[src/rtl/uart_tx_drain_if.sv]
// Read-side handshake between the byte FIFO (master) and the UART transmitter (slave).
interface uart_tx_drain_if;
  logic       read_valid;
  logic [7:0] read_data;
  logic       read_ready;

  modport master (
    output read_valid,
    output read_data,
    input  read_ready
  );

  modport slave (
    input  read_valid,
    input  read_data,
    output read_ready
  );
endinterface

[src/rtl/uart_tx_drain.sv]
// FIFO-draining UART transmitter: start bit, 8 data bits LSB first, optional even parity
// (enabled by defining UART_TX_DRAIN_PARITY_EN), then STOP_BITS stop bits.
module uart_tx_drain #(
  parameter int CLKS_PER_BIT = 16,
  parameter int STOP_BITS    = 1
) (
  input  logic             i_clock,
  input  logic             i_nreset,
  uart_tx_drain_if.slave   rd,
  output logic             o_tx,
  output logic             o_busy,
  output logic             o_frame_done
);

  localparam int CNT_W = (CLKS_PER_BIT > 2) ? $clog2(CLKS_PER_BIT) : 1;
  localparam logic [CNT_W-1:0] BAUD_LAST = CNT_W'(CLKS_PER_BIT - 1);
  localparam logic [2:0]       STOP_LAST = 3'(STOP_BITS - 1);

  localparam logic [2:0] S_IDLE   = 3'd0;
  localparam logic [2:0] S_START  = 3'd1;
  localparam logic [2:0] S_DATA   = 3'd2;
  localparam logic [2:0] S_PARITY = 3'd3;
  localparam logic [2:0] S_STOP   = 3'd4;

  logic [2:0]       state_r, state_n;
  logic [CNT_W-1:0] baud_r, baud_n;
  logic [2:0]       bit_r, bit_n;
  logic [7:0]       shift_r, shift_n;
  logic             ready_r, busy_r, done_r, tx_r;
  logic             busy_n, done_n;
  logic             take_s, bit_end_s, par_bit_s;

  // Line level for a given state; the line lags the state register by one cycle.
  function automatic logic tx_level(input logic [2:0] st, input logic lsb, input logic par);
    logic lvl;
    case (st)
      S_IDLE:   lvl = 1'b1;
      S_START:  lvl = 1'b0;
      S_DATA:   lvl = lsb;
      S_PARITY: lvl = par;
      S_STOP:   lvl = 1'b1;
      default:  lvl = 1'b1;
    endcase
    return lvl;
  endfunction

  assign bit_end_s = (baud_r == BAUD_LAST);

`ifdef UART_TX_DRAIN_PARITY_EN
  logic parity_r;

  function automatic logic calc_parity(input logic [7:0] d);
    return ^d;
  endfunction

  // Even parity bit captured together with the byte.
  always_ff @(posedge i_clock or negedge i_nreset) begin
    if (!i_nreset) begin
      parity_r <= 1'b0;
    end else if (take_s) begin
      parity_r <= calc_parity(rd.read_data);
    end else begin
      parity_r <= parity_r;
    end
  end

  assign par_bit_s = parity_r;
`else
  assign par_bit_s = 1'b1;
`endif

  // Frame sequencing: next state, baud/bit counters and shift register.
  always_comb begin
    state_n = state_r;
    baud_n  = baud_r;
    bit_n   = bit_r;
    shift_n = shift_r;
    take_s  = 1'b0;
    case (state_r)
      S_IDLE: begin
        if (rd.read_valid && ready_r) begin
          take_s  = 1'b1;
          state_n = S_START;
          baud_n  = {CNT_W{1'b0}};
          bit_n   = 3'd0;
          shift_n = rd.read_data;
        end else begin
          state_n = S_IDLE;
        end
      end
      S_START: begin
        if (bit_end_s) begin
          state_n = S_DATA;
          baud_n  = {CNT_W{1'b0}};
          bit_n   = 3'd0;
        end else begin
          baud_n = baud_r + CNT_W'(1);
        end
      end
      S_DATA: begin
        if (bit_end_s) begin
          baud_n  = {CNT_W{1'b0}};
          shift_n = {1'b0, shift_r[7:1]};
          if (bit_r == 3'd7) begin
`ifdef UART_TX_DRAIN_PARITY_EN
            state_n = S_PARITY;
`else
            state_n = S_STOP;
`endif
            bit_n = 3'd0;
          end else begin
            bit_n = bit_r + 3'd1;
          end
        end else begin
          baud_n = baud_r + CNT_W'(1);
        end
      end
      S_PARITY: begin
        if (bit_end_s) begin
          state_n = S_STOP;
          baud_n  = {CNT_W{1'b0}};
          bit_n   = 3'd0;
        end else begin
          baud_n = baud_r + CNT_W'(1);
        end
      end
      S_STOP: begin
        if (bit_end_s) begin
          baud_n = {CNT_W{1'b0}};
          if (bit_r == STOP_LAST) begin
            state_n = S_IDLE;
            bit_n   = 3'd0;
          end else begin
            bit_n = bit_r + 3'd1;
          end
        end else begin
          baud_n = baud_r + CNT_W'(1);
        end
      end
      default: begin
        state_n = S_IDLE;
        baud_n  = {CNT_W{1'b0}};
        bit_n   = 3'd0;
      end
    endcase
  end

  // Status flags are registered from the next state so they line up with state_r.
  always_comb begin
    busy_n = (state_n != S_IDLE);
    done_n = (state_n == S_STOP) && (baud_n == BAUD_LAST) && (bit_n == STOP_LAST);
  end

  // State, counters and registered outputs.
  always_ff @(posedge i_clock or negedge i_nreset) begin
    if (!i_nreset) begin
      state_r <= S_IDLE;
      baud_r  <= {CNT_W{1'b0}};
      bit_r   <= 3'd0;
      shift_r <= 8'h00;
      ready_r <= 1'b0;
      busy_r  <= 1'b0;
      done_r  <= 1'b0;
      tx_r    <= 1'b1;
    end else begin
      state_r <= state_n;
      baud_r  <= baud_n;
      bit_r   <= bit_n;
      shift_r <= shift_n;
      ready_r <= (state_n == S_IDLE);
      busy_r  <= busy_n;
      done_r  <= done_n;
      tx_r    <= tx_level(state_r, shift_r[0], par_bit_s);
    end
  end

  assign rd.read_ready = ready_r;
  assign o_tx          = tx_r;
  assign o_busy        = busy_r;
  assign o_frame_done  = done_r;

endmodule

[src/flat_wrapper.sv]
// flat-port wrapper written by rule: the top's interface ports become plain ports
module uart_tx_drain_flat 
#(
  parameter int CLKS_PER_BIT = 16,
  parameter int STOP_BITS    = 1
)
  (i_clock, i_nreset, o_tx, o_busy, o_frame_done, rd_read_valid, rd_read_data, rd_read_ready);
  uart_tx_drain_if rd_i ();
  input  logic i_clock;
  input  logic i_nreset;
  output logic o_tx;
  output logic o_busy;
  output logic o_frame_done;
  input wire logic [$bits(rd_i.read_valid)-1:0] rd_read_valid;
  input wire logic [$bits(rd_i.read_data)-1:0] rd_read_data;
  output wire logic [$bits(rd_i.read_ready)-1:0] rd_read_ready;
  assign rd_i.read_valid = rd_read_valid;
  assign rd_i.read_data = rd_read_data;
  assign rd_read_ready = rd_i.read_ready;
  uart_tx_drain #(.CLKS_PER_BIT(CLKS_PER_BIT), .STOP_BITS(STOP_BITS)) u_core (.i_clock(i_clock), .i_nreset(i_nreset), .rd(rd_i), .o_tx(o_tx), .o_busy(o_busy), .o_frame_done(o_frame_done));
endmodule
[config.mk]
export PLATFORM = asap7
export DESIGN_NAME = uart_tx_drain_flat
export DESIGN_NICKNAME = d
export VERILOG_FILES = /design/src/rtl/uart_tx_drain_if.sv /design/src/rtl/uart_tx_drain.sv /design/src/flat_wrapper.sv
export SDC_FILE = /design/constraint.sdc
export NUM_CORES = 1
export LEC_CHECK = 0
export BUFFER_PORTS_ARGS = -buffer_cell BUFx2_ASAP7_75t_R
export CORE_MARGIN = 1
export CORE_UTILIZATION = 48
export CORNER = BC
export DETAILED_ROUTE_END_ITERATION = 16
export HOLD_SLACK_MARGIN = 15.0
export PLACE_DENSITY_LB_ADDON = 0.2
export SLEW_MARGIN = 25
export SYNTH_ARGS = -nofsm -noshare
export SYNTH_HDL_FRONTEND = slang
export SYNTH_SLANG_ARGS = --single-unit
export TNS_END_PERCENT = 100
[constraint.sdc]
# times in ps, capacitances in fF
create_clock -name i_clock -period 215 [get_ports i_clock]
set_clock_uncertainty 5 [all_clocks]
set_input_delay 0 -clock i_clock [delete_from_list [all_inputs] [get_ports i_clock]]
set_output_delay 0 -clock i_clock [all_outputs]
set_load 2 [all_outputs]
Word level (Yosys, flattened, before mapping)
Index checks and enable logic that the tools add are counted.

Bits in registers: 22. Input bits: 11.

$add $sub $neg: 2. Eq/ne operators: 10. Muxes and demuxes: 22. Reductions and logical operators: 12.

Operators with widths (count): 2-to-1 mux 3 bit (12); 2-to-1 mux 8 bit (2); case mux 8 bit (2 select lines) (1); case mux 3 bit (5 select lines) (1); zero test 3 bit (4); case mux 3 bit (4 select lines) (1); == test 3 bit, second input constant (3); == test 4 bit, second input constant (2); 2-to-1 mux 4 bit (2); case mux 4 bit (2 select lines) (1); == test 3 x 2 -> 1 bit, second input constant (2); adder 4 x 1 -> 4 bit, second input constant (1); != test 2 x 1 -> 1 bit, second input constant (2); OR reduction 4 bit (1); adder 3 x 1 -> 3 bit, second input constant (1); == test 3 x 1 -> 1 bit, second input constant (1); logical AND 1 bit (3); AND reduction 3 bit (1); nonzero test 3 bit (1); case mux 1 bit (2 select lines) (1); nonzero test 2 bit (1); OR reduction 2 bit (1); 2-to-1 mux 1 bit (1).

Longest topological paths before layout
Gate-level depths: netlist (run 1).

Depth in word-level cells: 7. Gate-level depth with buffers: 8. Mapped depth without buffers: 5.

Least setup slack after synthesis (run 1)
Ideal clock, no wire load.

Kind: register to register. From: register u_core.baud_r[0]. To: register u_core.done_r, in the netlist u_core.o_frame_done. Setup time: 14.9 ps. Arrival: 181.0 ps. Path slack: 14.1 ps. Cell stages (with the launch flop): 7. Path buffers: 1. Period minus slack after synthesis: 200.9 ps. Cells stage by stage: DFFASRHQNx1 -> OR4x2 -> AOI21x1 -> AO21x1 -> BUFx3 -> AND4x1 -> AND4x2.

Cells in the longest elaborated chain, start to end: 6.

RTL lines: from (decl) (line uart_tx_drain.sv:26) `logic [CNT_W-1:0] baud_r, baud_n;`; from (signal assigned) (line uart_tx_drain.sv:158) `baud_r <= {CNT_W{1'b0}};`; from (signal assigned) (line uart_tx_drain.sv:167) `baud_r <= baud_n;`; == test 4 bit (*) (line uart_tx_drain.sv:47) `assign bit_end_s = (baud_r == BAUD_LAST);`; 2-to-1 mux 3 bit, on equally long branches; case mux 3 bit (5 select lines) (*) (line uart_tx_drain.sv:79) `case (state_r)`; via u_core.state_n[2] (line uart_tx_drain.sv:25) `logic [2:0] state_r, state_n;`; == test 3 bit (*) (line uart_tx_drain.sv:151) `done_n = (state_n == S_STOP) && (baud_n == BAUD_LAST) && (bit_n == STOP_LAST);`; logical AND 1 bit (*) (2 in a row) (line uart_tx_drain.sv:151); via u_core.done_n (line uart_tx_drain.sv:30) `logic busy_n, done_n;`; to (signal assigned) (line uart_tx_drain.sv:172) `done_r <= done_n;`; to (decl) (line uart_tx_drain.sv:29) `logic ready_r, busy_r, done_r, tx_r;`.

Mark *: on every way through the listed nets, which the timed path passes. The rest lies on a longest branch. A chain may end at the register's enable or synchronous reset.

Worst setup path in the final report (run 1)
From: register u_core.state_r[2]. To: register u_core.shift_r[6].

Cells in the longest elaborated chain, start to end: 3.

RTL lines: from (decl) (line uart_tx_drain.sv:25); from (signal assigned) (line uart_tx_drain.sv:166) `state_r <= state_n;`; == test 3 x 2 -> 1 bit / zero test 3 bit (equally long branches) (line uart_tx_drain.sv:79); != test 2 x 1 -> 1 bit (no source line) / nonzero test 2 bit (equally long branches); AND reduction 3 bit (no source line); to (signal assigned) (line uart_tx_drain.sv:169) `shift_r <= shift_n;`; to (decl) (line uart_tx_drain.sv:28) `logic [7:0] shift_r, shift_n;`.

Several ways; a longest one is shown, not always the timed one.

==> results of run 1 <==
==> cell usage after synthesis <==
cell type | n | area share (%)
OA221x2 | 1 | 1.2
OR5x1 | 1 | 0.61
DFFASRHQNx1 | 22 | 44
XNOR2x1 | 1 | 0.92
AO32x1 | 4 | 2.4
NOR3x1 | 1 | 0.84
BUFx2 | 4 | 1.5
OA211x2 | 12 | 7.3
OR3x1 | 6 | 2.8
BUFx6f | 2 | 1.5
INVx1 | 20 | 4.6
AND3x4 | 1 | 1.1
TIEHIx1 | 1 | 0.23
AND3x1 | 5 | 2.3
BUFx3 | 3 | 1.4
AND4x1 | 1 | 0.54
OA21x2 | 7 | 3.7
OR2x2 | 1 | 0.46
NOR2x1 | 3 | 1.4
AOI21x1 | 8 | 4.9
OR4x1 | 2 | 1.1
OR4x2 | 1 | 0.61
XNOR2x2 | 1 | 0.84
AND4x2 | 1 | 0.61
NAND3x1 | 1 | 0.84
AO21x1 | 6 | 2.8
NAND2x1 | 11 | 5.0
XOR2x2 | 1 | 0.84
OAI21x1 | 2 | 1.2
AND2x2 | 4 | 1.8
AND2x4 | 1 | 0.77
==> repair_timing <==
| action | 4_1_cts | 5_1_grt |
|---|---|---|
| gates resized for setup | 0 | 1 |
| hold endpoints to repair | 40 | 0 |
| setup buffers | 0 | 1 |
| hold buffers | 33 | 0 |
| setup endpoints to repair | 0 | 1 |
==> flip-flops by register name (all words and copies together), names as in the netlist <==
name,cells
u_core.rd.read_ready,1
u_core.o_busy,1
u_core.bit_r,3
u_core.baud_r,4
u_core.o_tx,1
u_core.shift_r,8
u_core.o_frame_done,1
u_core.state_r,3
==> logic make-up (layout without fill, tap and decap cells) <==
logic type / Yosys count / in the layout / share of synthesized area (%)
compound gates: 40 / 40 / 23.6
simple gates: 40 / 40 / 20.7
buf+inv: 29 / 78 / 9.03
flops: 22 / 22 / 43.8
xor+xnor: 3 / 3 / 2.60
other cells: 1 / 22 / 0.230
==> worst max path at each step <==
| stage | startpoint | end | slack, ps |
|---|---|---|---|
| after CTS | u_core.state_r[2]$_DFF_PN0_ | u_core.o_frame_done$_DFF_PN0_ | 5 |
| after global routing | u_core.state_r[2]$_DFF_PN0_ | u_core.shift_r[6]$_DFFE_PN0P_ | 2 |
| after global placement | u_core.state_r[2]$_DFF_PN0_ | u_core.o_frame_done$_DFF_PN0_ | 13 |
| after detailed placement | u_core.state_r[2]$_DFF_PN0_ | u_core.o_frame_done$_DFF_PN0_ | 11 |
| after floorplan | u_core.baud_r[0]$_DFF_PN0_ | u_core.o_frame_done$_DFF_PN0_ | 14 |
| final | u_core.state_r[2]$_DFF_PN0_ | u_core.shift_r[6]$_DFFE_PN0P_ | 7 |
==> per-layer routing <==
layer | up-vias | track usage, % | part of all wire (%)
M3 | 64 | 15.2 | 53
M1 | 579 | - | -
M6 | 0 | 0 | 0
M4 | 12 | 1.59 | 5.7
M2 | 796 | 13.6 | 37
M5 | 0 | 2.11 | 3.2
M7 | - | 0 | 0
==> through the flow <==
step                      hold slack (ps)  setup slack (ps)  total power, W  cells
after floorplan                     -30.8              14.1        0.000652    156
after CTS                            17.5              5.05        0.000788    250
final                                19.2              7.26        0.000787    251
after detailed placement             6.99              10.6        0.000696    213
after global placement               6.57              13.3        0.000690    213
after global routing                 17.5              2.29        0.000815    251
==> power breakdown <==
| group | internal [W] | switching, W | total, W |
|---|---|---|---|
| clock | 0.0000218 | 0.0000494 | 0.0000712 |
| sequential | 0.000231 | 0.0000664 | 0.000297 |
| combinational | 0.000221 | 0.000197 | 0.000418 |
| total | 0.000474 | 0.000313 | 0.000787 |
==> area by class of cell <==
cell class              count  area share [%]
tie cells                  22            3.88
repair buffers             54            16.3
clock buffers               3           0.881
inverters                  20            3.58
multi-input cells          83            36.1
flip-flops and latches     22            33.6
clock inverters             1           0.294
well taps                  46            5.41
==> critical path, stage by stage (launching register included) <==
cell and delay [ps]:
DFFASRHQNx1 68, AND3x4 28, OAI21x1 15, OA211x2 39
OA211x2 30, AOI21x1 9
==> reports/results.tsv, run 1 <==
metric	value	unit
status	finished clean	
HP Class	in -> reg	
CTS tree	done	
Initial Util	49.0	%
Avg WL per Cell	1.39	µm
fmax	4810	MHz
# fillers	215	
post-route ant nets	0	
Clock Sinks	22	
final core utilization	63.8	%
sequential cell area	8.34	µm²
routed length on M3	185	µm
synth unique cells	31	
Hold Crit Depth	6	
register-to-register setup slack	7	ps
Worst-path clk slew	28	ps
Final min period	208	ps
Die X	8.30	µm
final hold violation count	0	
total number of vias	1451	
Rel. slew slack	77.2	%
M2 Routed Length	130	µm
Final TNS setup	0	ps
crit end category	flop	
worst-path maximum fanout	8	
reg2reg end	u_core.shift_r[6]$_DFFE_PN0P_	
maximum VDD drop	9970	µV
share of cells above drive strength 1	43.9	%
ANT cells	0	
crit path DAT	226	ps
total track usage	6.72	%
final non-filler cell area	24.8	µm²
height of the die	8.30	µm
first-pass GRT wire length	604	µm
total congestion overflow	0	
Seq/Total Area, Yosys	43.8	%
First DRT Iteration DRCs	22	
PwrDens	31700	nW/µm²
synthesized flop and latch total	22	
Max H-tree Level	1	
# setup viols final	0	
Ports	15	
routed wl M4	20	µm
Cell Rows	23	
Syn Inst Count	135	
number of global-route vias before repair	1456	
TritonRoute pass-1 iters	3	
Layout area overhead	30.2	%
Reg-to-Reg Start	u_core.state_r[2]$_DFF_PN0_	
period utilization	96.6	%
dpl cell area	22.0	µm²
Synth Warn #	1	
hold path endpoint	u_core.shift_r[7]$_DFFE_PN0P_	
critical path class	reg -> reg	
via/cell ratio	5.78	
post-synthesis area per instance	0.141	µm²
reg2reg path depth	5	
core footprint	38.9	µm²
largest net degree at the start of global routing	23	
unrepaired setup endpoints after global routing	false	
Max Cap Violations	0	
Root Driver	BUFx2	
Slew Limit Fails	0	
Startpoint Class	flop	
# port buffers	14	
# DRC	0	
worst-margin pin slew	72.9	ps
Max Root-Sink Buffers	2	
most common cell after layout, fill and taps aside	BUFx2	
DIE AREA	68.9	µm²
total wire length	348	µm
worst-skew pair later-pin latency	36	ps
Routability Congestion	0.531	
Pleak	12.5	nW
cell area after synthesis	19.1	µm²
commonest cells after routing, fill and taps aside	BUFx2 (50), DFFASRHQNx1 (22), TIEHIx1 (22)	
Num CTS Buffers	3	
Post-DP HPWL	240	µm
nets	217	
area of the multi-input gates	8.95	µm²
critical path required time	233	ps
hold path start	rd_read_data[7]	
No activity file was read; power rests on OpenSTA's default activity.
==> run 2, diff against run 1 <==
clock period = 190 ps   (was 215 ps; I/O delays follow)
==> run 2 against run 1 <==
Net effect:
- the run now ends with setup timing unresolved
- worst setup slack got worse by 9.8 ps
- clock-buffer cell count grew 1
- sequential power grew 7.1%
- sequential share of layout area decreased by 2.6 points
- cell area is 8.3% higher
- clock power up 39%
- critical path type unchanged
- critical endpoint is now u_core.shift_r[3]$_DFFE_PN0P_
- largest cell class unchanged
- largest power group unchanged
==> reports/results.tsv, run 2 (synthesized netlist as in run 1, its figures left out) <==
metric	value	unit
Worst path depth	5	
Final min period	193	ps
Worst-path clk slew	29	ps
reg2reg end	u_core.shift_r[3]$_DFFE_PN0P_	
Largest regs	u_core.shift_r x8, u_core.baud_r x4	
Root Driver	BUFx2	
post-route ant nets	0	
total congestion overflow	0	
largest net degree at the start of global routing	23	
# setup viols final	8	
most common cell after layout, fill and taps aside	BUFx2	
Internal	0.000621	W
CP Cell Sequence	AND3x4, OAI21x1, OA211x2, OA211x2, AOI21x1	
Startpoint Class	flop	
First DRT Iteration DRCs	30	
crit path DAT	210	ps
M2 Routed Length	134	µm
worst-skew pair later-pin latency	36	ps
height of the die	8.30	µm
placed insts	225	
register-to-register setup slack	-3	ps
sequential cell area	8.34	µm²
dpl cell area	23.2	µm²
sequential group share of total power	31.9	%
slowest library cell on the worst path	DFFASRHQNx1	
total wire length	376	µm
register name with the most flops	u_core.shift_r	
worst-path maximum fanout	7	
routed length on M3	200	µm
Cell Rows	23	
# port buffers	14	
core footprint	38.9	µm²
Max H-tree Level	1	
Clock Sinks	22	
max FFs per register	8	
nets	235	
# DRC	0	
status	complete, but fails checks	
ANT cells	0	
Initial Util	49.0	%
Routability Congestion	0.482	
HP Class	in -> reg	
PwrDens	37000	nW/µm²
critical path required time	208	ps
Die X	8.30	µm
final hold violation count	0	
total track usage	7.28	%
period utilization	101	%
Max Root-Sink Buffers	2	
Layout area overhead	41.1	%
Slew Limit Fails	0	
reg2reg path depth	5	
area of the multi-input gates	9.10	µm²
Pleak	15.3	nW
Post-DP HPWL	266	µm
maximum VDD drop	10900	µV
delay-heaviest family, CP	compound AO/OA/AOI/OAI gates	
switching part of the total	37.6	%
DP Worst Slack	-5.28	ps
fin cells	269	
TritonRoute pass-1 iters	3	
DIE AREA	68.9	µm²
number of global-route vias before repair	1455	
share of cells above drive strength 1	49.8	%
total number of vias	1568	
critical path class	reg -> reg	
final worst slack	-2.58	ps
Clock Power Share	10.0	%
CTS tree	done	
Combinational Power Share	58.1	%
Avg WL per Cell	1.40	µm
via/cell ratio	5.83	
unrepaired setup endpoints after global routing	true	
Worst Setup SP	u_core.state_r[1]$_DFF_PN0_	
failing checks	setup timing	
crit end category	flop	
net switching power	0.000374	W
end point of the critical path	u_core.shift_r[3]$_DFFE_PN0P_	
worst-margin pin slew	70.5	ps
Num CTS Buffers	3	
Rel. slew slack	78.0	%
fmax	5190	MHz
routed wl M4	29	µm
Worst Path Buf+Inv	0	
cell repeated most along the worst path	OA211x2	
commonest cells after routing, fill and taps aside	BUFx2 (50), DFFASRHQNx1 (22), TIEHIx1 (22)	
Reg-to-Reg Start	u_core.state_r[1]$_DFF_PN0_	
# fillers	198	
CP peak stage delay	60	ps
first-pass GRT wire length	645	µm
Max Cap Violations	0	
final non-filler cell area	26.9	µm²
Ports	15	
run 2: worst min path at each step:
stage / start / end / slack [ps] / cells past startpoint
after global routing: rd_read_data[7] / u_core.shift_r[7]$_DFFE_PN0P_ / 20 / 6
final: rd_read_data[7] / u_core.shift_r[7]$_DFFE_PN0P_ / 20 / 6
after global placement: i_nreset / u_core.baud_r[1]$_DFF_PN0_ / 7 / 1
after CTS: rd_read_data[7] / u_core.shift_r[7]$_DFFE_PN0P_ / 19 / 6
after floorplan: i_nreset / u_core.o_tx$_DFF_PN1_ / -31 / 0
after detailed placement: i_nreset / u_core.baud_r[1]$_DFF_PN0_ / 7 / 1
run 2: metal layers:
layer  vias to the layer above  share of wire, %  global-route usage [%]
M5                           0               3.2                    2.18
M6                           0                 0                       0
M7                           -                 0                       0
M2                         839                36                    17.0
M4                          12               7.7                    1.22
M3                         102                53                    15.0
M1                         615                 -                       -
run 2: worst register-to-register path, stage delays in order, from the launching register on:
cell and delay (ps):
DFFASRHQNx1 60, AND3x4 27, OAI21x1 11, OA211x2 35, OA211x2 33, AOI21x1 9
run 2: what timing repair did:
action                                  CTS  global route
pin swaps                                11             6
endpoints found under the hold margin    36             0
setup buffers                             7             0
gates resized for setup                   5             0
endpoints found under the setup margin   10            11
hold buffers                             33             0
run 2: cell type report:
class / count / area share [%]
multi-input combinational: 83 / 33.8
sequential: 22 / 31.0
timing repair buffer: 72 / 21.7
tap: 46 / 4.99
tie: 22 / 3.58
inverter: 20 / 3.36
clock buffer: 4 / 1.46
run 2: power groups by stage:
stage | Sequential (W) | Clock, W | Combinational (W)
floorplan | 0.000317 | 0 | 0.000424
global placement | 0.000330 | 0 | 0.000515
detailed placement | 0.000332 | 0 | 0.000522
CTS | 0.000317 | 0.0000996 | 0.000575
global route | 0.000321 | 0.000105 | 0.000602
finish | 0.000318 | 0.0000993 | 0.000578
run 2: through the flow:
step                      utilization, %  total power [W]  TNS [ps]  hold slack (ps)
after CTS                           69.1         0.000992     -1.57             19.0
after global routing                69.1          0.00103     -32.5             20.4
after floorplan                        -         0.000742     -10.7            -30.8
final                               69.1         0.000995     -11.7             19.8
after detailed placement            59.7         0.000854     -29.8             6.96
after global placement              59.7         0.000844     -12.5             7.05
